### config.mk
export PLATFORM = ihp-sg13g2
export DESIGN_NAME = axi_wr_arbiter
export DESIGN_NICKNAME = d
export VERILOG_FILES = /design/src/rtl/axi_arb_pkg.sv /design/src/rtl/rr_arb2.sv /design/src/rtl/axi_wr_arbiter.sv
export SDC_FILE = /design/constraint.sdc
export NUM_CORES = 1
export LEC_CHECK = 0
export ABC_AREA = 1
export BUFFER_PORTS_ARGS = -buffer_cell sg13g2_buf_4
export CELL_PAD_IN_SITES_DETAIL_PLACEMENT = 1
export CELL_PAD_IN_SITES_GLOBAL_PLACEMENT = 2
export CORE_AREA = 20 20 165 183
export CTS_BUF_LIST = sg13g2_buf_8
export DETAILED_ROUTE_END_ITERATION = 7
export DIE_AREA = 0 0 185 203
export PLACE_DENSITY = 0.87
export SYNTH_ARGS = -nofsm -noshare
export SYNTH_HDL_FRONTEND = slang
export SYNTH_SLANG_ARGS = --single-unit
### constraint.sdc
create_clock -name clk -period 0.9 [get_ports clk]
set_input_delay 0.045 -clock clk [delete_from_list [all_inputs] [get_ports clk]]
set_output_delay 0.045 -clock clk [all_outputs]
set_load 0.01 [all_outputs]
### src/rtl/axi_arb_pkg.sv
// Shared types and constants for the two-master AXI write arbiter.
//   arb_state_t : arbiter FSM state encoding
//   BRESP_OKAY  : AXI OKAY write response
//   *_W_DEF     : default widths used by the arbiter parameters
package axi_arb_pkg;

  localparam int ID_W_DEF   = 4;
  localparam int ADDR_W_DEF = 32;
  localparam int DATA_W_DEF = 32;

  localparam logic [1:0] BRESP_OKAY = 2'b00;

  typedef enum logic [1:0] {
    IDLE = 2'd0,
    XFER = 2'd1,
    RESP = 2'd2
  } arb_state_t;

endpackage

### src/rtl/rr_arb2.sv
// Two-way round-robin grant, purely combinational.
//   req_i : request vector, bit 0 = m0, bit 1 = m1
//   ptr_i : priority pointer, 0 = m0 wins a tie, 1 = m1 wins a tie
//   gnt_o : one-hot grant, 0 when nothing is requested
module rr_arb2 (
  input  logic [1:0] req_i,
  input  logic       ptr_i,
  output logic [1:0] gnt_o
);

  always_comb begin
    gnt_o = req_i;
    if (req_i == 2'b11) begin
      gnt_o = ptr_i ? 2'b10 : 2'b01;
    end
  end

endmodule

### src/rtl/axi_wr_arbiter.sv
// Two-master write-channel arbiter in front of a single AXI write slave.
// One master is granted for one complete single-beat write (AW, W, B),
// then the arbiter re-arbitrates with round-robin priority.
//   clk, areset         : clock and asynchronous active-low reset
//   m0_* / m1_*         : master AW/W inputs, ready and B outputs
//   s_*                 : slave AW/W outputs, ready and B inputs
//   gnt_o               : one-hot current grant (0 when idle)
//   busy_o              : high whenever a write is in flight
//
// state | meaning
// IDLE  | no grant; sample AW valids and arbitrate
// XFER  | granted master's AW/W routed to the slave until both handshake
// RESP  | slave B routed to the granted master until B handshake
module axi_wr_arbiter
  import axi_arb_pkg::*;
#(
  parameter int ID_W   = ID_W_DEF,
  parameter int ADDR_W = ADDR_W_DEF,
  parameter int DATA_W = DATA_W_DEF
) (
  input  logic                clk,
  input  logic                areset,
  input  logic [ID_W-1:0]     m0_awid_i,
  input  logic [ADDR_W-1:0]   m0_awaddr_i,
  input  logic                m0_awvalid_i,
  output logic                m0_awready_o,
  input  logic [DATA_W-1:0]   m0_wdata_i,
  input  logic [DATA_W/8-1:0] m0_wstrb_i,
  input  logic                m0_wlast_i,
  input  logic                m0_wvalid_i,
  output logic                m0_wready_o,
  output logic [ID_W-1:0]     m0_bid_o,
  output logic [1:0]          m0_bresp_o,
  output logic                m0_bvalid_o,
  input  logic                m0_bready_i,
  input  logic [ID_W-1:0]     m1_awid_i,
  input  logic [ADDR_W-1:0]   m1_awaddr_i,
  input  logic                m1_awvalid_i,
  output logic                m1_awready_o,
  input  logic [DATA_W-1:0]   m1_wdata_i,
  input  logic [DATA_W/8-1:0] m1_wstrb_i,
  input  logic                m1_wlast_i,
  input  logic                m1_wvalid_i,
  output logic                m1_wready_o,
  output logic [ID_W-1:0]     m1_bid_o,
  output logic [1:0]          m1_bresp_o,
  output logic                m1_bvalid_o,
  input  logic                m1_bready_i,
  output logic [ID_W-1:0]     s_awid_o,
  output logic [ADDR_W-1:0]   s_awaddr_o,
  output logic                s_awvalid_o,
  input  logic                s_awready_i,
  output logic [DATA_W-1:0]   s_wdata_o,
  output logic [DATA_W/8-1:0] s_wstrb_o,
  output logic                s_wlast_o,
  output logic                s_wvalid_o,
  input  logic                s_wready_i,
  input  logic [ID_W-1:0]     s_bid_i,
  input  logic [1:0]          s_bresp_i,
  input  logic                s_bvalid_i,
  output logic                s_bready_o,
  output logic [1:0]          gnt_o,
  output logic                busy_o
);

  arb_state_t state_q;
  logic [1:0] gnt_q;
  logic       ptr_q;
  logic       aw_done_q;
  logic       w_done_q;
  logic       busy_q;

  logic [1:0] arb_gnt;
  logic       in_xfer, in_resp;
  logic       aw_vld_sel, w_vld_sel, b_rdy_sel;
  logic       aw_hs, w_hs, b_hs;

  rr_arb2 u_rr_arb2 (
    .req_i ({m1_awvalid_i, m0_awvalid_i}),
    .ptr_i (ptr_q),
    .gnt_o (arb_gnt)
  );

  assign in_xfer = (state_q == XFER);
  assign in_resp = (state_q == RESP);

  // Forward mux; the grant register is zero in IDLE, so payload reads 0 there.
  always_comb begin
    s_awid_o   = '0;
    s_awaddr_o = '0;
    s_wdata_o  = '0;
    s_wstrb_o  = '0;
    s_wlast_o  = 1'b0;
    aw_vld_sel = 1'b0;
    w_vld_sel  = 1'b0;
    b_rdy_sel  = 1'b0;
    if (gnt_q[0]) begin
      s_awid_o   = m0_awid_i;
      s_awaddr_o = m0_awaddr_i;
      s_wdata_o  = m0_wdata_i;
      s_wstrb_o  = m0_wstrb_i;
      s_wlast_o  = m0_wlast_i;
      aw_vld_sel = m0_awvalid_i;
      w_vld_sel  = m0_wvalid_i;
      b_rdy_sel  = m0_bready_i;
    end else if (gnt_q[1]) begin
      s_awid_o   = m1_awid_i;
      s_awaddr_o = m1_awaddr_i;
      s_wdata_o  = m1_wdata_i;
      s_wstrb_o  = m1_wstrb_i;
      s_wlast_o  = m1_wlast_i;
      aw_vld_sel = m1_awvalid_i;
      w_vld_sel  = m1_wvalid_i;
      b_rdy_sel  = m1_bready_i;
    end
  end

  // A channel that already handshook is masked so the slave never sees it twice.
  assign s_awvalid_o = in_xfer & ~aw_done_q & aw_vld_sel;
  assign s_wvalid_o  = in_xfer & ~w_done_q  & w_vld_sel;
  assign s_bready_o  = in_resp & b_rdy_sel;

  assign aw_hs = s_awvalid_o & s_awready_i;
  assign w_hs  = s_wvalid_o  & s_wready_i;
  assign b_hs  = s_bvalid_i  & s_bready_o;

  assign m0_awready_o = in_xfer & gnt_q[0] & ~aw_done_q & s_awready_i;
  assign m1_awready_o = in_xfer & gnt_q[1] & ~aw_done_q & s_awready_i;
  assign m0_wready_o  = in_xfer & gnt_q[0] & ~w_done_q  & s_wready_i;
  assign m1_wready_o  = in_xfer & gnt_q[1] & ~w_done_q  & s_wready_i;

  assign m0_bvalid_o = in_resp & gnt_q[0] & s_bvalid_i;
  assign m1_bvalid_o = in_resp & gnt_q[1] & s_bvalid_i;
  assign m0_bid_o    = (in_resp & gnt_q[0]) ? s_bid_i   : '0;
  assign m1_bid_o    = (in_resp & gnt_q[1]) ? s_bid_i   : '0;
  assign m0_bresp_o  = (in_resp & gnt_q[0]) ? s_bresp_i : 2'b00;
  assign m1_bresp_o  = (in_resp & gnt_q[1]) ? s_bresp_i : 2'b00;

  assign gnt_o  = gnt_q;
  assign busy_o = busy_q;

  always_ff @(posedge clk or negedge areset) begin
    if (!areset) begin
      state_q   <= IDLE;
      gnt_q     <= 2'b00;
      ptr_q     <= 1'b0;
      aw_done_q <= 1'b0;
      w_done_q  <= 1'b0;
      busy_q    <= 1'b0;
    end else begin
      case (state_q)
        IDLE: begin
          if (m0_awvalid_i || m1_awvalid_i) begin
            state_q <= XFER;
            gnt_q   <= arb_gnt;
            busy_q  <= 1'b1;
          end
        end
        XFER: begin
          if (aw_hs) aw_done_q <= 1'b1;
          if (w_hs)  w_done_q  <= 1'b1;
          if ((aw_done_q || aw_hs) && (w_done_q || w_hs)) begin
            state_q <= RESP;
          end
        end
        RESP: begin
          if (b_hs) begin
            state_q   <= IDLE;
            gnt_q     <= 2'b00;
            aw_done_q <= 1'b0;
            w_done_q  <= 1'b0;
            busy_q    <= 1'b0;
            // Priority goes to the master that was not just served.
            ptr_q     <= gnt_q[0];
          end
        end
        default: state_q <= IDLE;
      endcase
    end
  end

endmodule
# Yosys cells after proc, flatten, opt, wreduce, memory -nomap -nowiden
# Cells that the tools add are included.
# op_classes
n_reduce_logical,12
mux,35
n_bitwise,24
n_eq_ne,8
# op_table
op,count
32-bit 2-to-1 mux,4
4-bit 2-to-1 mux,6
1-bit AND,22
2-bit 2-to-1 mux,8
1-bit 2-to-1 mux,12
3-bit AND reduction,4
"2-bit by 1-bit != test with 1-bit output, second input constant",4
1-bit case mux with 2 select lines,3
2-bit case mux with 3 select lines,1
"2-bit equality test, second input constant",2
2-bit case mux with 2 select lines,1
2-bit nonzero test,2
1-bit logical OR,3
"2-bit by 1-bit equality test with 1-bit output, second input constant",1
2-bit zero test,1
"2-bit != test, second input constant",1
1-bit inverter,2
2-bit AND reduction,1
1-bit logical AND,1
# word_totals
register_bits,8
elab_cells,85
inputBits,163
output_inout_bits,97

# Logic depth before layout (Yosys ltp)
# Gate-level depths: netlist of the first run.
# logic_depth
word_depth,8
mapped_depth,9

# By module
# From an unflattened synthesis of the first run, not the netlist that was laid out.
# hier_totals
cells_unflattened,329
area_unflattened_um2,2774.2
# by_module_without_submodules
module,instances,area_each_um2,seq_area_each_um2,cells_per_inst
axi_wr_arbiter,1,2719.8,391.9,324
rr_arb2,1,54.4,0.0,5

# Worst setup path before layout of the first run
# No wires, ideal clock.
# synth_timing
path_kind,register to register
startpoint,register state_q[1]
endpoint,"register gnt_q[0], in the netlist gnt_o[0]"
t_arrival_ps,821
setup_slack_ps,-41
stages_incl_launch_ff,10
t_required_ps,780
n_path_buf,0
synth_period_minus_slack_ps,941
cell_sequence,dfrbpq_1 > inv_2 > nor2_2 > nand3_1 > nand2_1 > nand2_2 > a21oi_2 > nand2_2 > nand2_1 > nand2_1
# synth_via
elab_chain_len,5
elab_cells_between_ends,9
classes_between,3 x eq/ne; 1 x mux; 2 x bitwise; 3 x reduce/logical
# synth_rtl
item,line_no,rtl
"start, declared",axi_wr_arbiter.sv:66,arb_state_t state_q;
"start signal, assigned",axi_wr_arbiter.sv:144,state_q <= IDLE;
"start signal, assigned",axi_wr_arbiter.sv:154,state_q <= XFER;
"start signal, assigned",axi_wr_arbiter.sv:163,state_q <= RESP;
2-bit equality test,axi_wr_arbiter.sv:85,assign in_resp = (state_q == RESP);
1-bit AND,axi_wr_arbiter.sv:121,assign s_bready_o = in_resp & b_rdy_sel;
via s_bready_o,axi_wr_arbiter.sv:61,"output logic s_bready_o,"
1-bit AND,axi_wr_arbiter.sv:125,assign b_hs = s_bvalid_i & s_bready_o;
2-bit by 1-bit != test with 1-bit output (no line),n/a,
3-bit AND reduction (no line),n/a,
"end signal, assigned",axi_wr_arbiter.sv:155,gnt_q <= arb_gnt;
"end, declared",axi_wr_arbiter.sv:67,logic [1:0] gnt_q;
# The timed path passes the listed nets, and every way through them passes these cells.
# A chain may end at the register's enable or synchronous reset.

# Worst setup path after layout of the first run
# layout_timing
startpoint,"register gnt_q[1], in the netlist gnt_o[1]"
endpoint,"register gnt_q[0], in the netlist gnt_o[0]"
# layout_via
elab_chain_len,6
# layout_rtl
item,line_no,rtl
1-bit 2-to-1 mux,axi_wr_arbiter.sv:106,end else if (gnt_q[1]) begin
1-bit 2-to-1 mux,axi_wr_arbiter.sv:97,if (gnt_q[0]) begin
1-bit AND,axi_wr_arbiter.sv:121,
1-bit AND,axi_wr_arbiter.sv:125,
2-bit by 1-bit != test with 1-bit output (no line),n/a,
3-bit AND reduction (no line),n/a,
# Every way passes these cells.

==> impl_metrics.json, run 1 <==
{
  "switching_power_mw": 0.2329,
  "drive_above_1_share_pct": 64.41,
  "hold_viol": 0,
  "fin_ws_ps": -164.6,
  "path_max_fanout": 4,
  "synth.avg_cell_area_sq_um": 8.417,
  "r2r_cells": 10,
  "cpPeakStageDelay_ps": 200,
  "synthToLayoutAreaGrowth_pct": 192.2,
  "wl_per_cell_um": 30.14,
  "gp_congestion": 0.5927,
  "max_cap_viol_count": 0,
  "finalClockSkew_ps": 4.056,
  "grt_pass1_vias": 3264,
  "fp.dieW_um": 185,
  "final_cell_mix": "255 x buf_4, 83 x inv_1, 78 x o21ai_1",
  "h-tree-depth": 1,
  "drc": 0,
  "worst_path_max_delay_cell": "dfrbpq_2",
  "grt_pass1_wl_mm": 27.09,
  "whs_ps": 135.7,
  "synth-compound-area-share_pct": 27.15,
  "ios": 260,
  "rsz0062_at_grt": "true",
  "synth.area.mux_share_pct": 0,
  "synthSimpleGateAreaFrac_pct": 36.19,
  "grt_max_degree": 9,
  "final_common_cell": "buf_4",
  "io_buffers": 259,
  "final-setup-viol-count": 101,
  "synth_nets": 487,
  "critPathLaunchType": "flop",
  "cts_hold_buf": 0,
  "diodes": 0,
  "path_class": "reg -> reg",
  "yosysSeqAreaShare_pct": 14.37,
  "worstHoldPathCells": 3,
  "slew_headroom_pct": 90.88,
  "nWellTaps": 0,
  "core-area_sq_mm": 0.02294,
  "ff2ff_setup_slack_ps": -160,
  "seq_power_share_pct": 36.6,
  "fin_crit_sh_pct": 118.3,
  "status": "complete, but fails checks",
  "start_util_pct": 11.89,
  "cpMostUsedCell": "nand2_2",
  "die_y_um": 203,
  "grt.total_usage_pct": 6.589,
  "max-vdd-ir-drop_mv": 3.060,
  "root_buffer": "buf_8",
  "wl_metal4_um": 316,
  "endpoint_kind": "flop",
  "tritoncts": "done",
  "ys_ff_latch": 8,
  "internal_power_mw": 1.066,
  "nets": 799,
  "syn_area_sq_mm": 0.002727,
  "drv_fanout": 0,
  "yosysWarnings": 1,
  "synth_comb_area_leader": "simple AND/OR/NAND/NOR gates",
  "num_vias": 2922,
  "die_area_sq_mm": 0.03756,
  "drt_iter0_markers": 82,
  "p_sw_share_pct": 17.92,
  "post-place-ws_ps": -81.03,
  "path_cells": "inv_4, nor2_2, buf_1, nand3_1, nand2_2, nand2_2, a21oi_2, nand2_2, nand2_1, nand2_1",
  "fmax_mhz": 939.3,
  "wl_metal3_mm": 7.251,
  "synth_xor_area_share_pct": 0,
  "tightest_slew_ps": 228.6,
  "post_synth_num_cell_types": 15,
  "row_count": 42,
  "place_hpwl_mm": 17.12,
  "syn_inst": 324,
  "worstSkewPairLatency_ps": 130,
  "via_per_inst": 4.602,
  "finalWirelength_mm": 19.14,
  "clkSlewWorstSetupHoldPaths_ps": 30,
  "pwr-share-clk_pct": 27.5,
  "leakagePower_nw": 963.7,
  "power_mw": 1.299,
  "pwr_density_cell_mw_per_mm2": 163.1,
  "hold_path_class": "in -> reg",
  "drt-metal2-wl_mm": 11.57,
  "clockBufferDepth": 2,
  "violations": "setup timing",
  "clock-sinks": 8,
  "fin_setup_tns_ps": -7920,
  "finalCoreUtilization_pct": 34.74,
  "drv_slew": 0,
  "fin_crit_ps": 1065,
  "antenna_found_initial": 0,
  "comb_power_share_pct": 35.9,
  "dr.pass1.iters": 4,
  "overflow": 0,
  "ant_nets": 0,
  "worstPathRequired_ps": 910,
  "cts_made_buffers": 3,
  "arrival_ps": 1070
}
[per-stage QoR]
stage	instance area (sq um)	cells
3_5_place_dp	6777	608
3_3_place_gp	6777	608
5_1_grt	7969	635
4_1_cts	7666	636
2_1_floorplan	2734	324
6_report	7969	635
[synth_stat cells (all sizes together)]
cell type | instances | area (sq um)
a21oi | 3 | 32.66
nand2b | 1 | 9.072
dfrbpq | 8 | 391.9
inv | 90 | 491.7
nand2 | 92 | 675.0
buf | 16 | 116.1
nor2 | 22 | 170.6
nor3 | 2 | 18.14
nand3 | 9 | 81.65
o21ai | 78 | 707.6
nor4 | 3 | 32.66
[layout make-up]
class,count,area [sq um]
clock buffers,3,70.76
clock inverters,1,5.443
fillers,1764,14970
inverters,90,515.3
multi-input cells,210,2097
flip-flops and latches,8,399.2
repair buffers,323,4881
[critical path: cells and delay by family, from the launching register on]
family | cells | cell delay (ps)
AO/OA/AOI/OAI | 1 | 110
AND/OR/NAND/NOR | 7 | 520
flip-flops | 1 | 200
buffers and inverters | 2 | 130
[final timing paths]
check | startpoint | end
setup / recovery | gnt_o[1] | gnt_o[0]
hold / removal | m0_awvalid_i | gnt_o[0]
setup reg to reg | gnt_o[1] | gnt_o[0]
hold reg to reg | ptr_q | ptr_q
max in group asynchronous | areset | aw_done_q
min in group asynchronous | areset | w_done_q
[layer usage]
metal   vias up  share of wire (%)  global-route usage (%)
Metal1     1603                  -                       -
Metal2     1287                 60                   18.28
Metal3       32                 38                   8.910
Metal4        0                1.7                  0.1885
Metal5        -                  0                       0
[sequential cells by signal, summed over array words and instances, names as in the netlist]
| signal | count |
|---|---|
| aw_done_q | 1 |
| state_q | 2 |
| ptr_q | 1 |
| gnt_o | 2 |
| w_done_q | 1 |
| busy_o | 1 |
[cells by family (layout without fill, tap and decap cells)]
kind of cell | after synthesis | after routing
compound gates | 81 | 81
flops | 8 | 8
buf+inv | 106 | 417
simple gates | 129 | 129
[power by group through the flow]
stage          sequential (mW)  clock [mW]  combinational [mW]
3_3_place_gp             0.479           0               0.431
2_1_floorplan            0.479           0              0.0408
5_1_grt                  0.476       0.379               0.496
4_1_cts                  0.476       0.361               0.460
6_report                 0.476       0.358               0.466
3_5_place_dp             0.479           0               0.445
[repair_timing]
item / 4_1_cts / 5_1_grt
gates resized for setup: 113 / 51
setup buffers: 27 / 6
endpoints found under the setup margin: 101 / 102
pin swaps: 10 / 11
endpoints found under the hold margin: 0 / 0
No activity file was read; power rests on OpenSTA's default activity.
==> inputs of run 2 (changes only) <==
- CORE_AREA: 20 20 165 183 -> 20 20 166 184
- DIE_AREA: 0 0 185 203 -> 0 0 186 204
- PLACE_DENSITY: 0.87 -> not set
- PLACE_DENSITY_LB_ADDON: not set -> 0.1
- SYNTH_HIERARCHICAL: not set -> 1
==> impl_metrics.json, run 2 <==
{
  "synthToLayoutAreaGrowth_pct": 193.1,
  "diodes": 0,
  "h-tree-depth": 1,
  "status": "complete, but fails checks",
  "synth_nets": 492,
  "register_area_sq_um": 399.2,
  "nWellTaps": 0,
  "die_y_um": 204,
  "synth_largest_area_cell": "o21ai_1",
  "nets": 803,
  "gp_congestion": 0.6412,
  "max_cap_viol_count": 0,
  "fin_crit_sh_pct": 112.7,
  "fin_crit_ps": 1014,
  "slew_headroom_pct": 92.18,
  "rsz0062_at_grt": "true",
  "fp.dieW_um": 186,
  "num_vias": 2898,
  "cts_made_buffers": 3,
  "arrival_ps": 1020,
  "drc": 0,
  "pwr_density_cell_mw_per_mm2": 835.9,
  "overflow": 0,
  "finalClockSkew_ps": 2.034,
  "clock-sinks": 8,
  "hold_path_class": "in -> async",
  "fin_setup_tns_ps": -6305,
  "wl_metal3_mm": 8.745,
  "yosysSeqAreaShare_pct": 14.13,
  "clockBufferDepth": 2,
  "wl_per_cell_um": 30.44,
  "ios": 260,
  "cts_hold_buf": 0,
  "drive_above_1_share_pct": 66.67,
  "path_class": "reg -> reg",
  "endpoint_kind": "flop",
  "drv_slew": 0,
  "wl_metal4_um": 78,
  "ff2ff_setup_slack_ps": -110,
  "drt-metal2-wl_mm": 10.62,
  "place_hpwl_mm": 17.70,
  "placed_area_sq_mm": 0.006837,
  "tritoncts": "done",
  "fmax_mhz": 986.0,
  "worstPathRequired_ps": 910,
  "final_area_sq_mm": 0.008130,
  "hold_viol": 0,
  "grt_max_degree": 9,
  "ant_nets": 0,
  "power_mw": 6.796,
  "violations": "setup timing",
  "core-area_sq_mm": 0.02309,
  "drt_iter0_markers": 81,
  "path_max_fanout": 6,
  "synth.avg_cell_area_sq_um": 8.432,
  "leakagePower_nw": 968.8,
  "synth_common_cells": "91 x inv_1, 91 x nand2_1, 77 x o21ai_1",
  "routed.top_layer": "Metal4",
  "dr.pass1.iters": 4,
  "grt_pass1_wl_mm": 27.14,
  "tightest_slew_ps": 196.0,
  "fin_ws_ps": -114.2,
  "final_cell_mix": "257 x buf_4, 87 x inv_1, 83 x nand2_2",
  "via_per_inst": 4.535,
  "clkSlewWorstSetupHoldPaths_ps": 30,
  "die_area_sq_mm": 0.03794,
  "ys_ff_latch": 8,
  "io_buffers": 259,
  "synth_top_area_share_pct": 25.18,
  "antenna_found_initial": 0,
  "n_fill_cell": 1766,
  "multi_input_area_sq_mm": 0.002141,
  "syn_inst": 329,
  "final_cells": 639,
  "synth_ff_type": "dfrbpq_1",
  "start_util_pct": 12.01,
  "yosysWarnings": 4,
  "final_common_cell": "buf_4",
  "worstSkewPairLatency_ps": 120,
  "post_synth_num_cell_types": 16,
  "max-vdd-ir-drop_mv": 27.00,
  "root_buffer": "buf_8",
  "grt.total_usage_pct": 6.545,
  "critPathLaunchType": "flop",
  "grt_pass1_vias": 3336,
  "place_inst": 621,
  "syn_area_sq_mm": 0.002774,
  "final-setup-viol-count": 97,
  "row_count": 42,
  "drv_fanout": 0,
  "finalWirelength_mm": 19.45,
  "synth_area_leaders": "o21ai_1 25%, nand2_1 24%, inv_1 18%"
}
run 2: layout make-up:
cell class,count,share of cell area (%)
Timing Repair Buffer,322,61.17
Multi-Input combinational cell,210,26.33
Inverter,95,6.650
Sequential cell,8,4.910
Clock buffer,3,0.8703
Clock inverter,1,0.06695
run 2: cell families after synthesis:
kind of cell,synth area share (%)
DFF,14.13
buffers and inverters,23.28
and+or+nand+nor,34.53
AOI/OAI and AO/OA,28.06
run 2: worst paths after layout:
kind	startpoint	to	cells after the start
max reg2reg	state_q[0]	state_q[0]	9
max	state_q[0]	state_q[0]	9
max in group asynchronous	areset	w_done_q	1
min reg2reg	busy_o	busy_o	2
min	areset	busy_o	1
min in group clk	s_awready_i	aw_done_q	3
run 2: per-stage QoR:
stage | hold WS, ps | setup WS [ps] | utilization, %
after CTS | 147.5 | -131.4 | 33.77
after floorplan | 142.0 | -13.27 | -
final | 147.8 | -114.2 | 35.21
after detailed placement | 258.3 | -175.0 | 29.61
after global routing | 147.9 | -230.6 | 35.21
after global placement | 264.1 | -118.9 | 29.61
run 2: what timing repair did:
| item | in CTS | in global routing |
|---|---|---|
| pin swaps | 10 | 10 |
| resized for setup | 148 | 50 |
| setup endpoints to repair | 101 | 102 |
| setup buffers | 16 | 4 |
| endpoints found under the hold margin | 0 | 0 |
run 2: layer usage:
layer	vias up	GRT usage, %
Metal1	1616	-
Metal2	1271	16.25
Metal3	11	10.48
Metal4	0	0
Metal5	-	0
run 2: critical path, cell delays in order (launching register included):
cell and delay [ps]:
dfrbpq_2 190, inv_2 30, nor2_2 110, buf_1 100, nand3_1 120, nand2_2 60
a21oi_1 70, nor2_2 80, buf_1 90, o21ai_1 50
run 2: report_power, final:
part	internal, mW	switching (mW)
Combinational	3.16	2.45
Clock	0.248	0.106
Sequential	0.721	0.105
==> inputs of run 3 (changes only) <==
- CORE_AREA: 20 20 166 184 -> 20 20 165 183
- DIE_AREA: 0 0 186 204 -> 0 0 185 203
- SYNTH_HIERARCHICAL: 1 -> not set
==> impl_metrics.json, run 3 (synthesized netlist as in run 1, its figures left out) <==
{
  "path_cells": "inv_2, nor2_2, buf_8, nand3_1, nand2_2, nand2_2, a21oi_2, nand2_2, nand2_1, nand2_1",
  "gp_congestion": 0.5657,
  "clkSlewWorstSetupHoldPaths_ps": 20,
  "start_util_pct": 11.89,
  "grt_pass1_vias": 3210,
  "max_cap_viol_count": 0,
  "place_hpwl_mm": 16.81,
  "fmax_mhz": 975.9,
  "worstSkewPairLatency_ps": 120,
  "drive_above_1_share_pct": 65.11,
  "nWellTaps": 0,
  "register_area_sq_um": 395.5,
  "diodes": 0,
  "clockBufferDepth": 2,
  "clock-sinks": 8,
  "tritoncts": "done",
  "die_area_sq_mm": 0.03756,
  "drt_iter0_markers": 76,
  "critPathLaunchType": "flop",
  "internal_power_mw": 1.065,
  "grt_pass1_wl_mm": 26.45,
  "ios": 260,
  "switching_power_mw": 0.2250,
  "die_y_um": 203,
  "grt_busiest_layer": "Metal2",
  "gr-usage-metal3_pct": 9.366,
  "num_vias": 2901,
  "tightest_slew_ps": 183.3,
  "p_sw_share_pct": 17.43,
  "row_count": 42,
  "max-vdd-ir-drop_mv": 3.734,
  "use_metal4_pct": 0,
  "status": "complete, but fails checks",
  "wl_metal3_mm": 7.602,
  "pwr-share-clk_pct": 27.5,
  "final-setup-viol-count": 99,
  "antenna_found_initial": 0,
  "synthToLayoutAreaGrowth_pct": 195.7,
  "grt.total_usage_pct": 6.385,
  "worst_path_max_delay_cell": "dfrbpq_1",
  "via_per_inst": 4.519,
  "fin_setup_tns_ps": -6585,
  "gr-usage-metal2_pct": 16.97,
  "root_buffer": "buf_8",
  "leakagePower_nw": 964.4,
  "drc": 0,
  "finalClockSkew_ps": 0.8446,
  "fp.dieW_um": 185,
  "finalCoreUtilization_pct": 35.16,
  "nets": 806,
  "final_cell_mix": "260 x buf_4, 83 x inv_1, 78 x nand2_2, 78 x o21ai_1, 30 x buf_1",
  "hold_path_class": "in -> reg",
  "drv_fanout": 0,
  "cpMostUsedCell": "nand2_2",
  "multi_input_area_sq_mm": 0.002110,
  "pwr_density_cell_mw_per_mm2": 160.0,
  "worstPathRequired_ps": 910,
  "path_max_fanout": 4,
  "path_class": "reg -> reg",
  "fin_ws_ps": -124.7,
  "wl_metal4_um": 111,
  "slew_headroom_pct": 92.69,
  "h-tree-depth": 1,
  "final_area_sq_mm": 0.008065,
  "n_fill_cell": 1735,
  "ant_nets": 0,
  "cpPeakStageDelay_ps": 180,
  "overflow": 0,
  "core-area_sq_mm": 0.02294,
  "drv_slew": 0,
  "wl_per_cell_um": 29.00,
  "fin_crit_ps": 1025,
  "dr.pass1.iters": 4,
  "final_common_cell": "buf_4",
  "finalWirelength_mm": 18.62,
  "seq_power_share_pct": 36.8,
  "drt-metal2-wl_mm": 10.91,
  "grt_max_degree": 9,
  "rsz0062_at_grt": "true",
  "fin_crit_sh_pct": 113.9,
  "comb_power_share_pct": 35.7,
  "endpoint_kind": "flop",
  "io_buffers": 259,
  "placed_area_sq_mm": 0.006995,
  "cts_made_buffers": 3,
  "arrival_ps": 1030,
  "violations": "setup timing",
  "hold_viol": 0
}
run 3: cell types whose count changed in the layout (fill, tap and decap cells not counted), sizes merged, moves of 2 or more:
cell   change
inv        -5
nand3      +2
a21oi      -4
buf        +8
run 3: final cells by class:
class	instances	share of cell area [%]
clock buffers	3	0.8774
multi-input cells	210	26.16
repair buffers	330	61.64
clock inverters	1	0.06749
flip-flops and latches	8	4.904
inverters	90	6.344
run 3: worst paths after layout:
check / startpoint / end / slack (ps) / depth (start not counted)
setup / recovery: gnt_o[1] / gnt_o[1] / -120 / 10
hold / removal: m1_awvalid_i / gnt_o[1] / 120 / 3
setup reg to reg: gnt_o[1] / gnt_o[1] / -120 / 10
hold reg to reg: busy_o / busy_o / 300 / 2
max in group asynchronous: areset / w_done_q / 730 / 1
min in group asynchronous: areset / ptr_q / 150 / 1
run 3: metrics by stage:
stage	std cells	total power [mW]	setup WS (ps)	hold slack (ps)
finish	642	1.291	-124.7	117.0
global route	642	1.350	-206.8	124.3
CTS	635	1.289	-130.8	117.1
detailed placement	616	0.9182	-105.4	252.0
global placement	616	0.9088	-43.61	255.3
floorplan	324	0.5201	-20.23	142.0
run 3: critical path, delay by kind of cell, from the launching register on:
| family | cells | cell delay (ps) |
|---|---|---|
| and+or+nand+nor | 7 | 480 |
| DFF | 1 | 180 |
| buffers and inverters | 2 | 150 |
| AOI/OAI and AO/OA | 1 | 100 |
run 3: per-layer routing:
layer | up-vias | part of all wire (%)
Metal3 | 22 | 41
Metal4 | 0 | 0.60
Metal5 | - | 0
Metal2 | 1266 | 59
Metal1 | 1613 | -
run 3: power groups by stage:
| stage | Sequential [mW] | Combinational (mW) | Clock [mW] |
|---|---|---|---|
| after floorplan | 0.479 | 0.0408 | 0 |
| after global placement | 0.479 | 0.430 | 0 |
| after detailed placement | 0.479 | 0.439 | 0 |
| after CTS | 0.475 | 0.452 | 0.361 |
| after global routing | 0.475 | 0.493 | 0.382 |
| final | 0.475 | 0.460 | 0.355 |
run 3: what timing repair did:
action                     4_1_cts  5_1_grt
setup endpoints to repair      100      102
hold buffers                     0        0
gates cloned                     0        0
pin swaps                        6       10
resized for setup               87       62
setup buffers                   15       10
